File: config.mk
export PLATFORM = asap7
export DESIGN_NAME = lsu_mem_bridge
export DESIGN_NICKNAME = d
export VERILOG_FILES = /design/src/rtl/lsu_pkg.sv /design/src/rtl/lsu_align.sv /design/src/rtl/lsu_mem_bridge.sv
export SDC_FILE = /design/constraint.sdc
export NUM_CORES = 1
export LEC_CHECK = 0
export BUFFER_PORTS_ARGS = -buffer_cell BUFx2_ASAP7_75t_R
export CAP_MARGIN = 5
export CORE_MARGIN = 2.5
export CORE_UTILIZATION = 25
export CORNER = BC
export CTS_BUF_LIST = BUFx8_ASAP7_75t_R
export CTS_CLUSTER_DIAMETER = 8
export DETAILED_ROUTE_END_ITERATION = 10
export PLACE_DENSITY = 0.53
export SETUP_SLACK_MARGIN = 5.0
export SYNTH_ARGS = -nofsm -noshare
export SYNTH_HDL_FRONTEND = slang
export SYNTH_SLANG_ARGS = --single-unit
export TNS_END_PERCENT = 10
File: constraint.sdc
# times in ps, capacitances in fF
create_clock -name clk -period 240 [get_ports clk]
set_clock_uncertainty 10 [all_clocks]
set_input_delay 12 -clock clk [delete_from_list [all_inputs] [get_ports clk]]
set_output_delay 12 -clock clk [all_outputs]
set_load 1 [all_outputs]
File: src/rtl/lsu_pkg.sv
// Shared constants for the load/store bridge: RV32I funct3 codes and FSM state encoding.
package lsu_pkg;
    localparam logic [2:0] F3_LB  = 3'b000;
    localparam logic [2:0] F3_LH  = 3'b001;
    localparam logic [2:0] F3_LW  = 3'b010;
    localparam logic [2:0] F3_LBU = 3'b100;
    localparam logic [2:0] F3_LHU = 3'b101;
    localparam logic [2:0] F3_SB  = 3'b000;
    localparam logic [2:0] F3_SH  = 3'b001;
    localparam logic [2:0] F3_SW  = 3'b010;

    typedef enum logic [1:0] {
        IDLE     = 2'd0,
        BUS_REQ  = 2'd1,
        BUS_RESP = 2'd2,
        DONE     = 2'd3
    } state_t;
endpackage

File: src/rtl/lsu_align.sv
// Combinational lane steering: byte enables and store replication, access checks,
// and load-data extraction with sign/zero extension.
module lsu_align
    import lsu_pkg::*;
(
    input  logic [2:0]  funct3,
    input  logic [1:0]  off,
    input  logic        we,
    input  logic [31:0] wdata_in,
    input  logic [31:0] rdata_in,
    output logic [3:0]  be,
    output logic [31:0] wdata,
    output logic        misalign,
    output logic        illegal,
    output logic [31:0] rdata
);
    logic [31:0] shifted;

    always_comb begin
        be       = 4'b0000;
        wdata    = 32'd0;
        misalign = 1'b0;
        illegal  = 1'b0;
        rdata    = 32'd0;
        shifted  = rdata_in >> {off, 3'b000};

        // Size is funct3[1:0]; funct3[2] only selects unsigned loads.
        case (funct3[1:0])
            2'b00: begin
                be    = 4'b0001 << off;
                wdata = {4{wdata_in[7:0]}};
            end
            2'b01: begin
                misalign = off[0];
                be       = 4'b0011 << {off[1], 1'b0};
                wdata    = {2{wdata_in[15:0]}};
            end
            2'b10: begin
                misalign = (off != 2'b00);
                be       = 4'b1111;
                wdata    = wdata_in;
            end
            default: illegal = 1'b1;
        endcase

        if (we)
            illegal = illegal | funct3[2];
        else begin
            illegal = illegal | (funct3[2:1] == 2'b11);
            be      = 4'b1111;
        end

        case (funct3)
            F3_LB:   rdata = {{24{shifted[7]}}, shifted[7:0]};
            F3_LH:   rdata = {{16{shifted[15]}}, shifted[15:0]};
            F3_LW:   rdata = shifted;
            F3_LBU:  rdata = {24'd0, shifted[7:0]};
            F3_LHU:  rdata = {16'd0, shifted[15:0]};
            default: rdata = 32'd0;
        endcase
    end
endmodule

File: src/rtl/lsu_mem_bridge.sv
// Stalls the core for one load/store, runs a valid/ready word-bus transaction,
// and returns extended load data or an error pulse.
module lsu_mem_bridge
    import lsu_pkg::*;
#(
    parameter int          TIMEOUT_CYC = 255,
    parameter logic [31:0] RESET_RDATA = 32'd0
) (
    input  logic        clk,
    input  logic        reset,
    input  logic        req_valid,
    input  logic        req_we,
    input  logic [2:0]  req_funct3,
    input  logic [31:0] req_addr,
    input  logic [31:0] req_wdata,
    output logic        stall,
    output logic        rsp_valid,
    output logic [31:0] rsp_rdata,
    output logic        err,
    output logic        bus_valid,
    input  logic        bus_ready,
    output logic        bus_we,
    output logic [31:0] bus_addr,
    output logic [31:0] bus_wdata,
    output logic [3:0]  bus_be,
    input  logic        bus_rvalid,
    input  logic [31:0] bus_rdata
);
    localparam logic [7:0] TO_LAST = 8'(TIMEOUT_CYC - 1);

    state_t      state, state_nx;
    logic [7:0]  cnt;
    logic [2:0]  f3_q;
    logic [1:0]  off_q;
    logic        we_q;

    logic        accept, bad, timeout;
    logic        rsp_set, err_set, data_set;
    logic [2:0]  f3_sel;
    logic [1:0]  off_sel;
    logic        we_sel;
    logic [3:0]  be_c;
    logic [31:0] wdata_c, rdata_c;
    logic        misalign_c, illegal_c;

    // Decode live request fields while idle, captured fields once the bus is busy.
    assign f3_sel  = (state == IDLE) ? req_funct3    : f3_q;
    assign off_sel = (state == IDLE) ? req_addr[1:0] : off_q;
    assign we_sel  = (state == IDLE) ? req_we        : we_q;

    lsu_align u_align (
        .funct3   (f3_sel),
        .off      (off_sel),
        .we       (we_sel),
        .wdata_in (req_wdata),
        .rdata_in (bus_rdata),
        .be       (be_c),
        .wdata    (wdata_c),
        .misalign (misalign_c),
        .illegal  (illegal_c),
        .rdata    (rdata_c)
    );

    assign stall   = req_valid & ~rsp_valid;
    assign accept  = (state == IDLE) & req_valid & ~rsp_valid;
    assign bad     = misalign_c | illegal_c;
    assign timeout = (cnt == TO_LAST);

    always_ff @(posedge clk or posedge reset) begin
        if (reset) state <= IDLE;
        else       state <= state_nx;
    end

    always_comb begin
        state_nx = state;
        rsp_set  = 1'b0;
        err_set  = 1'b0;
        data_set = 1'b0;
        case (state)
            IDLE: if (accept) begin
                state_nx = bad ? DONE : BUS_REQ;
                rsp_set  = bad;
                err_set  = bad;
            end
            BUS_REQ: begin
                // Completion wins over a timeout landing on the same cycle.
                if (bus_ready && (we_q || bus_rvalid)) begin
                    state_nx = DONE;
                    rsp_set  = 1'b1;
                    data_set = ~we_q;
                end else if (bus_ready) begin
                    state_nx = BUS_RESP;
                end else if (timeout) begin
                    state_nx = DONE;
                    rsp_set  = 1'b1;
                    err_set  = 1'b1;
                end
            end
            BUS_RESP: begin
                if (bus_rvalid) begin
                    state_nx = DONE;
                    rsp_set  = 1'b1;
                    data_set = 1'b1;
                end else if (timeout) begin
                    state_nx = DONE;
                    rsp_set  = 1'b1;
                    err_set  = 1'b1;
                end
            end
            DONE:    state_nx = IDLE;
            default: state_nx = IDLE;
        endcase
    end

    always_ff @(posedge clk or posedge reset) begin
        if (reset) begin
            bus_valid <= 1'b0;
            bus_we    <= 1'b0;
            bus_be    <= 4'b0000;
            bus_addr  <= 32'd0;
            bus_wdata <= 32'd0;
            rsp_valid <= 1'b0;
            err       <= 1'b0;
            rsp_rdata <= RESET_RDATA;
            cnt       <= 8'd0;
            f3_q      <= 3'd0;
            off_q     <= 2'd0;
            we_q      <= 1'b0;
        end else begin
            rsp_valid <= rsp_set;
            err       <= err_set;
            if (rsp_set)
                rsp_rdata <= err_set ? RESET_RDATA : (data_set ? rdata_c : 32'd0);

            if (accept) begin
                f3_q  <= req_funct3;
                off_q <= req_addr[1:0];
                we_q  <= req_we;
                cnt   <= 8'd0;
                if (!bad) begin
                    bus_valid <= 1'b1;
                    bus_we    <= req_we;
                    bus_be    <= be_c;
                    bus_addr  <= {req_addr[31:2], 2'b00};
                    bus_wdata <= wdata_c;
                end
            end else if (state == BUS_REQ || state == BUS_RESP) begin
                cnt <= cnt + 8'd1;
            end

            if (state == BUS_REQ && state_nx != BUS_REQ)
                bus_valid <= 1'b0;
        end
    end
endmodule

==> flow_metrics.env, run 1 <==
export IMPL_cts_buffer_depth=2
export IMPL_initial_core_util_pct=25.5
export IMPL_slew_headroom_pct=71.1
export IMPL_layout_common_cells="BUFx2, INVx1, DFFASRHQNx1, TIEHIx1, OA21x2"
export IMPL_design_die_area_um2=627
export IMPL_worst_path_stages=8
export IMPL_min_from="req_wdata[5]"
export IMPL_avgSynthCellArea_um2=0.140
export IMPL_crit_path_start="state[0]"
export IMPL_place_area_um2=126
export IMPL_die_h_um=25.0
export IMPL_drt_initial_drc_count=276
export IMPL_critPathBufInv=2
export IMPL_h_tree_depth=4
export IMPL_p_per_area_nw_per_um2=31100
export IMPL_cap_violations=0
export IMPL_endpoint_kind="flop"
export IMPL_fin_cells=1492
export IMPL_max_stage_delay_ps=57
export IMPL_coreArea_um2=394
export IMPL_wl_per_cell_um=2.33
export IMPL_synth_largest_area_cell="DFFASRHQNx1"
export IMPL_wl_mm=3.47
export IMPL_core_rowCount=73
export IMPL_synthArstFlopShare_pct=100
export IMPL_period_share_pct=106
export IMPL_via_per_inst=6.44
export IMPL_status="finished, violations left"
export IMPL_diodes=0
export IMPL_post_route_drc_count=0
export IMPL_routabilityCongestion=0.540
export IMPL_reg2reg_from="state[0]"
export IMPL_dieWidth_um=25.0
export IMPL_yosysUniqueCellTypes=37
export IMPL_io_pins=210
export IMPL_cts_sinks=118
export IMPL_yosysWarnings=1
export IMPL_gr_usage_all_layers_pct=6.54
export IMPL_ys_ff_latch=118
export IMPL_reg2reg_depth=8
export IMPL_violations="setup timing"
export IMPL_fin_crit_ps=254
export IMPL_cp_max_fo=16
export IMPL_vias=9605
export IMPL_syn_area_um2=100
export IMPL_irDropWorstVdd_mv=6.78
export IMPL_hold_depth=5
export IMPL_path_clk_slew_ps=13
export IMPL_grt_pass1_vias=8737
export IMPL_startpoint_type="flop"
export IMPL_finalSetupViolCount=98
export IMPL_rsz0062_at_grt="true"
export IMPL_firstDrtPassIters=5
export IMPL_yosysTopAreaCellShare_pct=44.5
export IMPL_pre_cts_slack_ps=-5.64
export IMPL_detailedPlacementHpwl_mm=2.53
export IMPL_fin_area_um2=151
export IMPL_yosys_top_cells_area="DFFASRHQNx1, OA21x2, AND3x1"
export IMPL_gr_total_overflow=0
export IMPL_path_class="flop to flop"
export IMPL_slew_viol_final=0
export IMPL_clockRootBuffer="BUFx8"
export IMPL_cts_tree="done"
export IMPL_ant_nets=0
export IMPL_hold_viol=0
export IMPL_cp_required_ps=263
export IMPL_final_nets=1438
export IMPL_portBuffers=207
export IMPL_final_common_cell="BUFx2"
export IMPL_dp_cells=1193
export IMPL_final_layout_size_suffix_gt1_share_pct=55.2
export IMPL_synthCells=719
export IMPL_cp_top_family="compound AO/OA/AOI/OAI gates"
export IMPL_areaGrowthSynthToFinish_pct=49.9
export IMPL_holdCritPathClass="input pin to flop"
export IMPL_leakagePower_nw=79.4
export IMPL_tightest_slew_ps=92.4
export IMPL_cts_buffers=17
export IMPL_grt_pass1_wl_mm=5.04
export IMPL_arrival_ps=277
export IMPL_slowest_stage="DFFASRHQNx1"
export IMPL_grt_max_degree=47
export IMPL_synth_ff_type="DFFASRHQNx1"
export IMPL_timing_final_ws_setup_ps=-14.3
export IMPL_clock_fmax_mhz=3930
export IMPL_yosysSeqAreaShare_pct=44.5
export IMPL_path_cells="NAND2x2 -> BUFx4f -> AND3x1 -> OR4x1 -> OA22x2 -> AO32x1 -> BUFx6f -> AO211x2"
export IMPL_clk_latency_ps=54
==> layer usage <==
| metal | vias to the layer above | wire [um] | track usage, % |
|---|---|---|---|
| M4 | 203 | 337 | 2.61 |
| M5 | 0 | 317 | 3.53 |
| M2 | 5200 | 1200 | 13.0 |
| M1 | 3591 | - | - |
| M7 | - | 0 | 0 |
| M3 | 611 | 1610 | 12.9 |
| M6 | 0 | 0 | 0 |
==> cells by family (layout without fill, tap and decap cells) <==
group                     after synthesis  in the layout  synth area share (%)
AOI/OAI and AO/OA                     238            238                  28.7
and+or+nand+nor                       181            183                  16.1
buffers and inverters                 178            685                  10.3
DFF                                   118            118                  44.5
other                                   2            120                0.0871
xor gates and xnor gates                2              2                 0.319
==> final cells by class <==
cell class,instances,area (um2)
tie,120,5.25
clock inverter,14,1.21
timing repair buffer,530,40.7
sequential,118,44.7
tap,146,4.26
inverter,123,5.42
multi-input combinational,423,45.8
fill,1998,243
clock buffer,18,3.15
==> power by group <==
| group | leakage [nW] | switching [mW] | internal [mW] |
|---|---|---|---|
| clock network | 3.64 | 0.341 | 0.373 |
| logic | 62.7 | 1.36 | 1.36 |
| registers | 13.1 | 0.121 | 1.13 |
==> Yosys cell counts, types with 10 or more instances <==
cell type and n:
AND2x2 12, AND3x1 69, AO211x2 16, AO21x1 41, AO221x1 41, AO32x1 10, AOI21x1 10, BUFx2 40
DFFASRHQNx1 118, INVx1 123, NAND2x1 24, NOR2x1 18, OA211x2 24, OA21x2 77, OR2x2 37, OR3x1 12
==> path summary, 6_finish.rpt <==
kind / end / slack [ps]
setup / recovery: rsp_rdata[22] / -14
hold / removal: bus_wdata[5] / 2
setup reg to reg: rsp_rdata[22] / -14
hold reg to reg: bus_valid / 30
max in group asynchronous: bus_wdata[2] / 175
min in group asynchronous: bus_addr[27] / 10
==> worst reg2reg max path, delay by kind of cell, from the launching register on <==
kind            cells  stage delay (ps)
compound gates      3               69
buf+inv             2               39
flops               1               57
simple gates        3               57
==> metrics by stage <==
stage | hold WS [ps] | utilization [%] | TNS [ps] | power, mW
after floorplan | 6.88 | - | -538 | 3.09
after global placement | 16.6 | 32.1 | -61.8 | 3.83
after detailed placement | 16.4 | 32.1 | -171 | 3.83
after CTS | -0.618 | 37.9 | -426 | 4.69
after global routing | -0.201 | 38.2 | -1505 | 4.87
final | 2.06 | 38.2 | -865 | 4.68
==> registers in the layout, indices dropped and copies added (netlist names) <==
register   flops
err            1
rsp_rdata     32
cnt            8
rsp_valid      1
off_q          2
we_q           1
bus_addr      30
f3_q           3
bus_be         4
state          2
bus_we         1
bus_valid      1
bus_wdata     32
==> repair_timing <==
item	CTS	global route
setup buffers	1	1
gates cloned	2	0
endpoints found under the hold margin	137	17
resized for setup	5	4
setup endpoints to repair	100	103
pin swaps	10	8
hold buffers	246	17
(Power assumes the default switching activity.)
==> inputs of run 2 (changes only) <==
--- a/config.mk
+++ b/config.mk
@@ -15,6 +15,7 @@
 export DETAILED_ROUTE_END_ITERATION = 10
 export PLACE_DENSITY = 0.53
 export SETUP_SLACK_MARGIN = 5.0
+export SKIP_LAST_GASP = 1
 export SYNTH_ARGS = -nofsm -noshare
 export SYNTH_HDL_FRONTEND = slang
 export SYNTH_SLANG_ARGS = --single-unit
==> flow_metrics.env, run 2 (synthesis results as in run 1) <==
export IMPL_status="finished, violations left"
export IMPL_violations="setup timing"
export IMPL_clk_latency_ps=55
export IMPL_leakagePower_nw=79.6
export IMPL_fin_crit_ps=255
export IMPL_ant_nets=0
export IMPL_comb_power_share_pct=58.2
export IMPL_p_per_area_nw_per_um2=31100
export IMPL_gr_usage_all_layers_pct=6.54
export IMPL_fin_cells=1494
export IMPL_p_switching_mw=1.82
export IMPL_power_mw=4.69
export IMPL_reg_top3="bus_wdata: 32 flops, rsp_rdata: 32 flops, bus_addr: 30 flops"
export IMPL_cts_buffer_depth=2
export IMPL_cp_max_fo=16
export IMPL_seqPwrFrac_pct=26.6
export IMPL_irDropWorstVdd_mv=6.78
export IMPL_post_route_drc_count=0
export IMPL_path_class="flop to flop"
export IMPL_grt_pass1_wl_mm=5.04
export IMPL_pre_cts_slack_ps=-5.64
export IMPL_startpoint_type="flop"
export IMPL_cts_tree="done"
export IMPL_cts_buffers=17
export IMPL_detailedPlacementHpwl_mm=2.53
export IMPL_arrival_ps=277
export IMPL_nFillCells=1995
export IMPL_intPower_mw=2.87
export IMPL_coreArea_um2=394
export IMPL_place_area_um2=126
export IMPL_wl_mm=3.46
export IMPL_holdWs_ps=1.65
export IMPL_cp_top_family="compound AO/OA/AOI/OAI gates"
export IMPL_die_h_um=25.0
export IMPL_design_die_area_um2=627
export IMPL_holdCritPathClass="input pin to flop"
export IMPL_p_sw_share_pct=38.8
export IMPL_cp_required_ps=262
export IMPL_fin_area_um2=151
export IMPL_final_layout_size_suffix_gt1_share_pct=55.1
export IMPL_cts_sinks=118
export IMPL_h_tree_depth=4
export IMPL_slew_viol_final=0
export IMPL_path_clk_slew_ps=13
export IMPL_path_cells="NAND2x2 -> BUFx4f -> AND3x1 -> OR4x1 -> OA22x2 -> AO32x1 -> BUFx6f -> AO211x2"
export IMPL_dieWidth_um=25.0
export IMPL_diodes=0
export IMPL_gr_total_overflow=0
export IMPL_initial_core_util_pct=25.5
export IMPL_dp_cells=1193
export IMPL_io_pins=210
export IMPL_vias=9545
export IMPL_drt_initial_drc_count=314
export IMPL_routabilityCongestion=0.540
export IMPL_max_stage_delay_ps=57
export IMPL_cap_violations=0
export IMPL_period_share_pct=106
export IMPL_slowest_stage="DFFASRHQNx1"
export IMPL_critPathBufInv=2
export IMPL_tightest_slew_ps=99.4
export IMPL_core_rowCount=73
export IMPL_hold_viol=0
export IMPL_final_nets=1440
export IMPL_portBuffers=207
export IMPL_firstDrtPassIters=4
export IMPL_layout_common_cells="BUFx2, INVx1, DFFASRHQNx1, TIEHIx1, OA21x2"
export IMPL_areaGrowthSynthToFinish_pct=50.0
export IMPL_grt_max_degree=47
export IMPL_slew_headroom_pct=68.9
export IMPL_endpoint_kind="flop"
export IMPL_final_common_cell="BUFx2"
export IMPL_clock_fmax_mhz=3920
export IMPL_wl_per_cell_um=2.32
export IMPL_clockRootBuffer="BUFx8"
export IMPL_clock_power_share_pct=15.2
export IMPL_via_per_inst=6.39
export IMPL_grt_pass1_vias=8720
export IMPL_rsz0062_at_grt="true"
export IMPL_timing_final_ws_setup_ps=-15.0
export IMPL_finalSetupViolCount=100
[run 2: cell count changes in the layout (fill, tap and decap cells not counted), sizes merged]
cell and change:
BUF +2
[run 2: layout make-up]
| type | instances | area, um2 | share of cell area, % |
|---|---|---|---|
| Multi-Input combinational cell | 423 | 45.7 | 30.3 |
| Sequential cell | 118 | 44.7 | 29.7 |
| Timing Repair Buffer | 532 | 40.9 | 27.2 |
| Inverter | 123 | 5.41 | 3.59 |
| Tie cell | 120 | 5.25 | 3.48 |
| Tap cell | 146 | 4.26 | 2.83 |
| Clock buffer | 18 | 3.15 | 2.09 |
| Clock inverter | 14 | 1.21 | 0.803 |
[run 2: what timing repair did]
action / 4_1_cts / 5_1_grt
endpoints found under the hold margin: 137 / 17
cloned: 2 / 0
pin swaps: 1 / 4
setup buffers: 1 / 3
hold buffers: 246 / 17
setup endpoints to repair: 100 / 103
gates resized for setup: 4 / 4
[run 2: power by group through the flow]
stage	Sequential (mW)	Combinational, mW	Clock [mW]
floorplan	1.27	1.83	0
global placement	1.26	2.56	0
detailed placement	1.26	2.57	0
CTS	1.25	2.71	0.730
global route	1.26	2.86	0.755
finish	1.24	2.73	0.715
[run 2: routing by layer]
metal	global-route usage, %	vias up	routed length [um]
M2	13.1	5207	1220
M3	12.9	547	1610
M5	3.53	0	315
M1	-	3595	-
M7	0	-	0
M6	0	0	0
M4	2.61	196	317
[run 2: worst paths after layout]
| check | startpoint | endpoint | slack [ps] | depth (start not counted) |
|---|---|---|---|---|
| max in group asynchronous | reset | bus_wdata[2] | 173 | 6 |
| setup reg to reg | state[0] | rsp_rdata[22] | -15 | 8 |
| hold reg to reg | bus_valid | bus_valid | 30 | 1 |
| min in group asynchronous | reset | bus_addr[27] | 10 | 6 |
| hold / removal | req_wdata[5] | bus_wdata[5] | 2 | 5 |
| setup / recovery | state[0] | rsp_rdata[22] | -15 | 8 |
[run 2: per-stage QoR]
step	util [%]	TNS [ps]
global placement	32.1	-61.8
detailed placement	32.1	-171
global route	38.3	-1630
CTS	37.8	-447
finish	38.3	-972
floorplan	-	-538
[run 2: worst reg2reg max path: cells and delay by family, from the launching register on]
family	cells	stage delay, ps
compound gates	3	69
simple gates	3	58
flops	1	57
buf+inv	2	40
==> inputs of run 3 (changes only) <==
--- a/config.mk
+++ b/config.mk
@@ -13,7 +13,7 @@
 export CTS_BUF_LIST = BUFx8_ASAP7_75t_R
 export CTS_CLUSTER_DIAMETER = 8
 export DETAILED_ROUTE_END_ITERATION = 10
-export PLACE_DENSITY = 0.53
+export PLACE_DENSITY = 0.46
 export SETUP_SLACK_MARGIN = 5.0
 export SKIP_LAST_GASP = 1
 export SYNTH_ARGS = -nofsm -noshare
==> flow_metrics.env, run 3 (synthesis results as in run 1) <==
export IMPL_status="finished, violations left"
export IMPL_violations="setup timing"
export IMPL_portBuffers=207
export IMPL_endpoint_kind="flop"
export IMPL_cts_buffers=17
export IMPL_core_rowCount=73
export IMPL_hold_viol=0
export IMPL_gr_total_overflow=0
export IMPL_path_clk_slew_ps=12
export IMPL_final_layout_size_suffix_gt1_share_pct=54.4
export IMPL_slew_headroom_pct=70.2
export IMPL_grt_pass1_wl_mm=5.02
export IMPL_post_route_drc_count=0
export IMPL_final_common_cell="BUFx2"
export IMPL_holdCritPathClass="input pin to asynchronous set/reset pin"
export IMPL_nFillCells=2015
export IMPL_tightest_slew_ps=95.5
export IMPL_post_route_util_pct=38.0
export IMPL_gr_usage_all_layers_pct=6.51
export IMPL_irDropWorstVdd_mv=7.03
export IMPL_rsz0062_at_grt="true"
export IMPL_initial_core_util_pct=25.5
export IMPL_finalSetupViolCount=97
export IMPL_fin_area_um2=150
export IMPL_timing_final_ws_setup_ps=-8.85
export IMPL_period_share_pct=104
export IMPL_cap_violations=0
export IMPL_drt_initial_drc_count=277
export IMPL_place_area_um2=127
export IMPL_cp_max_fo=10
export IMPL_slowest_stage="DFFASRHQNx1"
export IMPL_io_pins=210
export IMPL_clock_fmax_mhz=4020
export IMPL_die_h_um=25.0
export IMPL_design_die_area_um2=627
export IMPL_arrival_ps=272
export IMPL_p_per_area_nw_per_um2=31300
export IMPL_vias=9320
export IMPL_cts_buffer_depth=2
export IMPL_detailedPlacementHpwl_mm=2.61
export IMPL_wl_mm=3.46
export IMPL_layout_common_cells="BUFx2, INVx1, DFFASRHQNx1, TIEHIx1, OA21x2"
export IMPL_ant_nets=0
export IMPL_coreArea_um2=394
export IMPL_final_nets=1424
export IMPL_wl_per_cell_um=2.34
export IMPL_via_per_inst=6.31
export IMPL_grt_pass1_vias=8567
export IMPL_diodes=0
export IMPL_power_mw=4.68
export IMPL_cp_required_ps=263
export IMPL_leakagePower_nw=79.5
export IMPL_slew_viol_final=0
export IMPL_grt_max_degree=33
export IMPL_path_cells="NAND2x2 -> BUFx6f -> OR2x2 -> AND2x2 -> AND3x1 -> AO32x1 -> BUFx6f -> AO211x2"
export IMPL_cts_tree="done"
export IMPL_areaGrowthSynthToFinish_pct=49.0
export IMPL_max_stage_delay_ps=49
export IMPL_routabilityCongestion=0.532
export IMPL_reg2reg_depth=8
export IMPL_reg_top3="bus_wdata: 32 flops, rsp_rdata: 32 flops, bus_addr: 30 flops"
export IMPL_clk_latency_ps=49
export IMPL_startpoint_type="flop"
export IMPL_fin_crit_ps=249
export IMPL_firstDrtPassIters=4
export IMPL_cts_sinks=118
export IMPL_h_tree_depth=4
export IMPL_path_class="flop to flop"
export IMPL_tns_ps=-596
export IMPL_dieWidth_um=25.0
export IMPL_path_common_cell="BUFx6f"
export IMPL_clockRootBuffer="BUFx8"
[run 3: through the flow]
stage	hold WS [ps]	setup slack, ps	cells
2_1_floorplan	6.88	-11.9	837
3_3_place_gp	17.9	-6.56	1206
3_5_place_dp	17.1	-6.68	1206
4_1_cts	0.0395	-7.96	1477
5_1_grt	0.235	-15.5	1478
6_report	0.0368	-8.85	1478
[run 3: path summary, 6_finish.rpt]
kind | from | end | slack (ps)
max in group asynchronous | reset | cnt[2] | 176
min in group clk | req_wdata[26] | bus_wdata[26] | 3
worst min register to register | bus_valid | bus_valid | 30
worst max register to register | state[1] | rsp_rdata[22] | -9
worst max-delay path | state[1] | rsp_rdata[22] | -9
worst min-delay path | reset | rsp_rdata[16] | 0.04
[run 3: layer usage]
layer | global-route usage [%] | vias to the layer above | wire, um
M7 | 0 | - | 0
M6 | 0 | 0 | 0
M5 | 3.37 | 8 | 296
M4 | 2.27 | 175 | 269
M3 | 12.5 | 468 | 1590
M2 | 13.8 | 5110 | 1310
M1 | - | 3559 | -
[run 3: where the power goes]
part | switching (mW) | internal (mW)
clock network | 0.324 | 0.382
registers | 0.119 | 1.13
logic | 1.34 | 1.39
[run 3: area by class of cell]
type | count | area (um2) | area share [%]
tap | 146 | 4.26 | 2.85
timing repair buffer | 518 | 40.3 | 26.9
sequential | 118 | 44.7 | 29.9
clock buffer | 19 | 3.32 | 2.22
inverter | 123 | 5.41 | 3.61
tie | 120 | 5.25 | 3.51
clock inverter | 13 | 0.977 | 0.653
multi-input combinational | 421 | 45.4 | 30.4
[run 3: critical path: cells and delay by family (launching register included)]
kind	cells	cell delay, ps
compound gates	2	47
buf+inv	2	39
flops	1	49
simple gates	4	82
[run 3: what timing repair did]
item,4_1_cts,5_1_grt
hold buffers,237,0
endpoints found under the hold margin,133,0
setup buffers,1,1
endpoints found under the setup margin,100,101
pin swaps,2,0
resized for setup,5,1
gates cloned,1,0
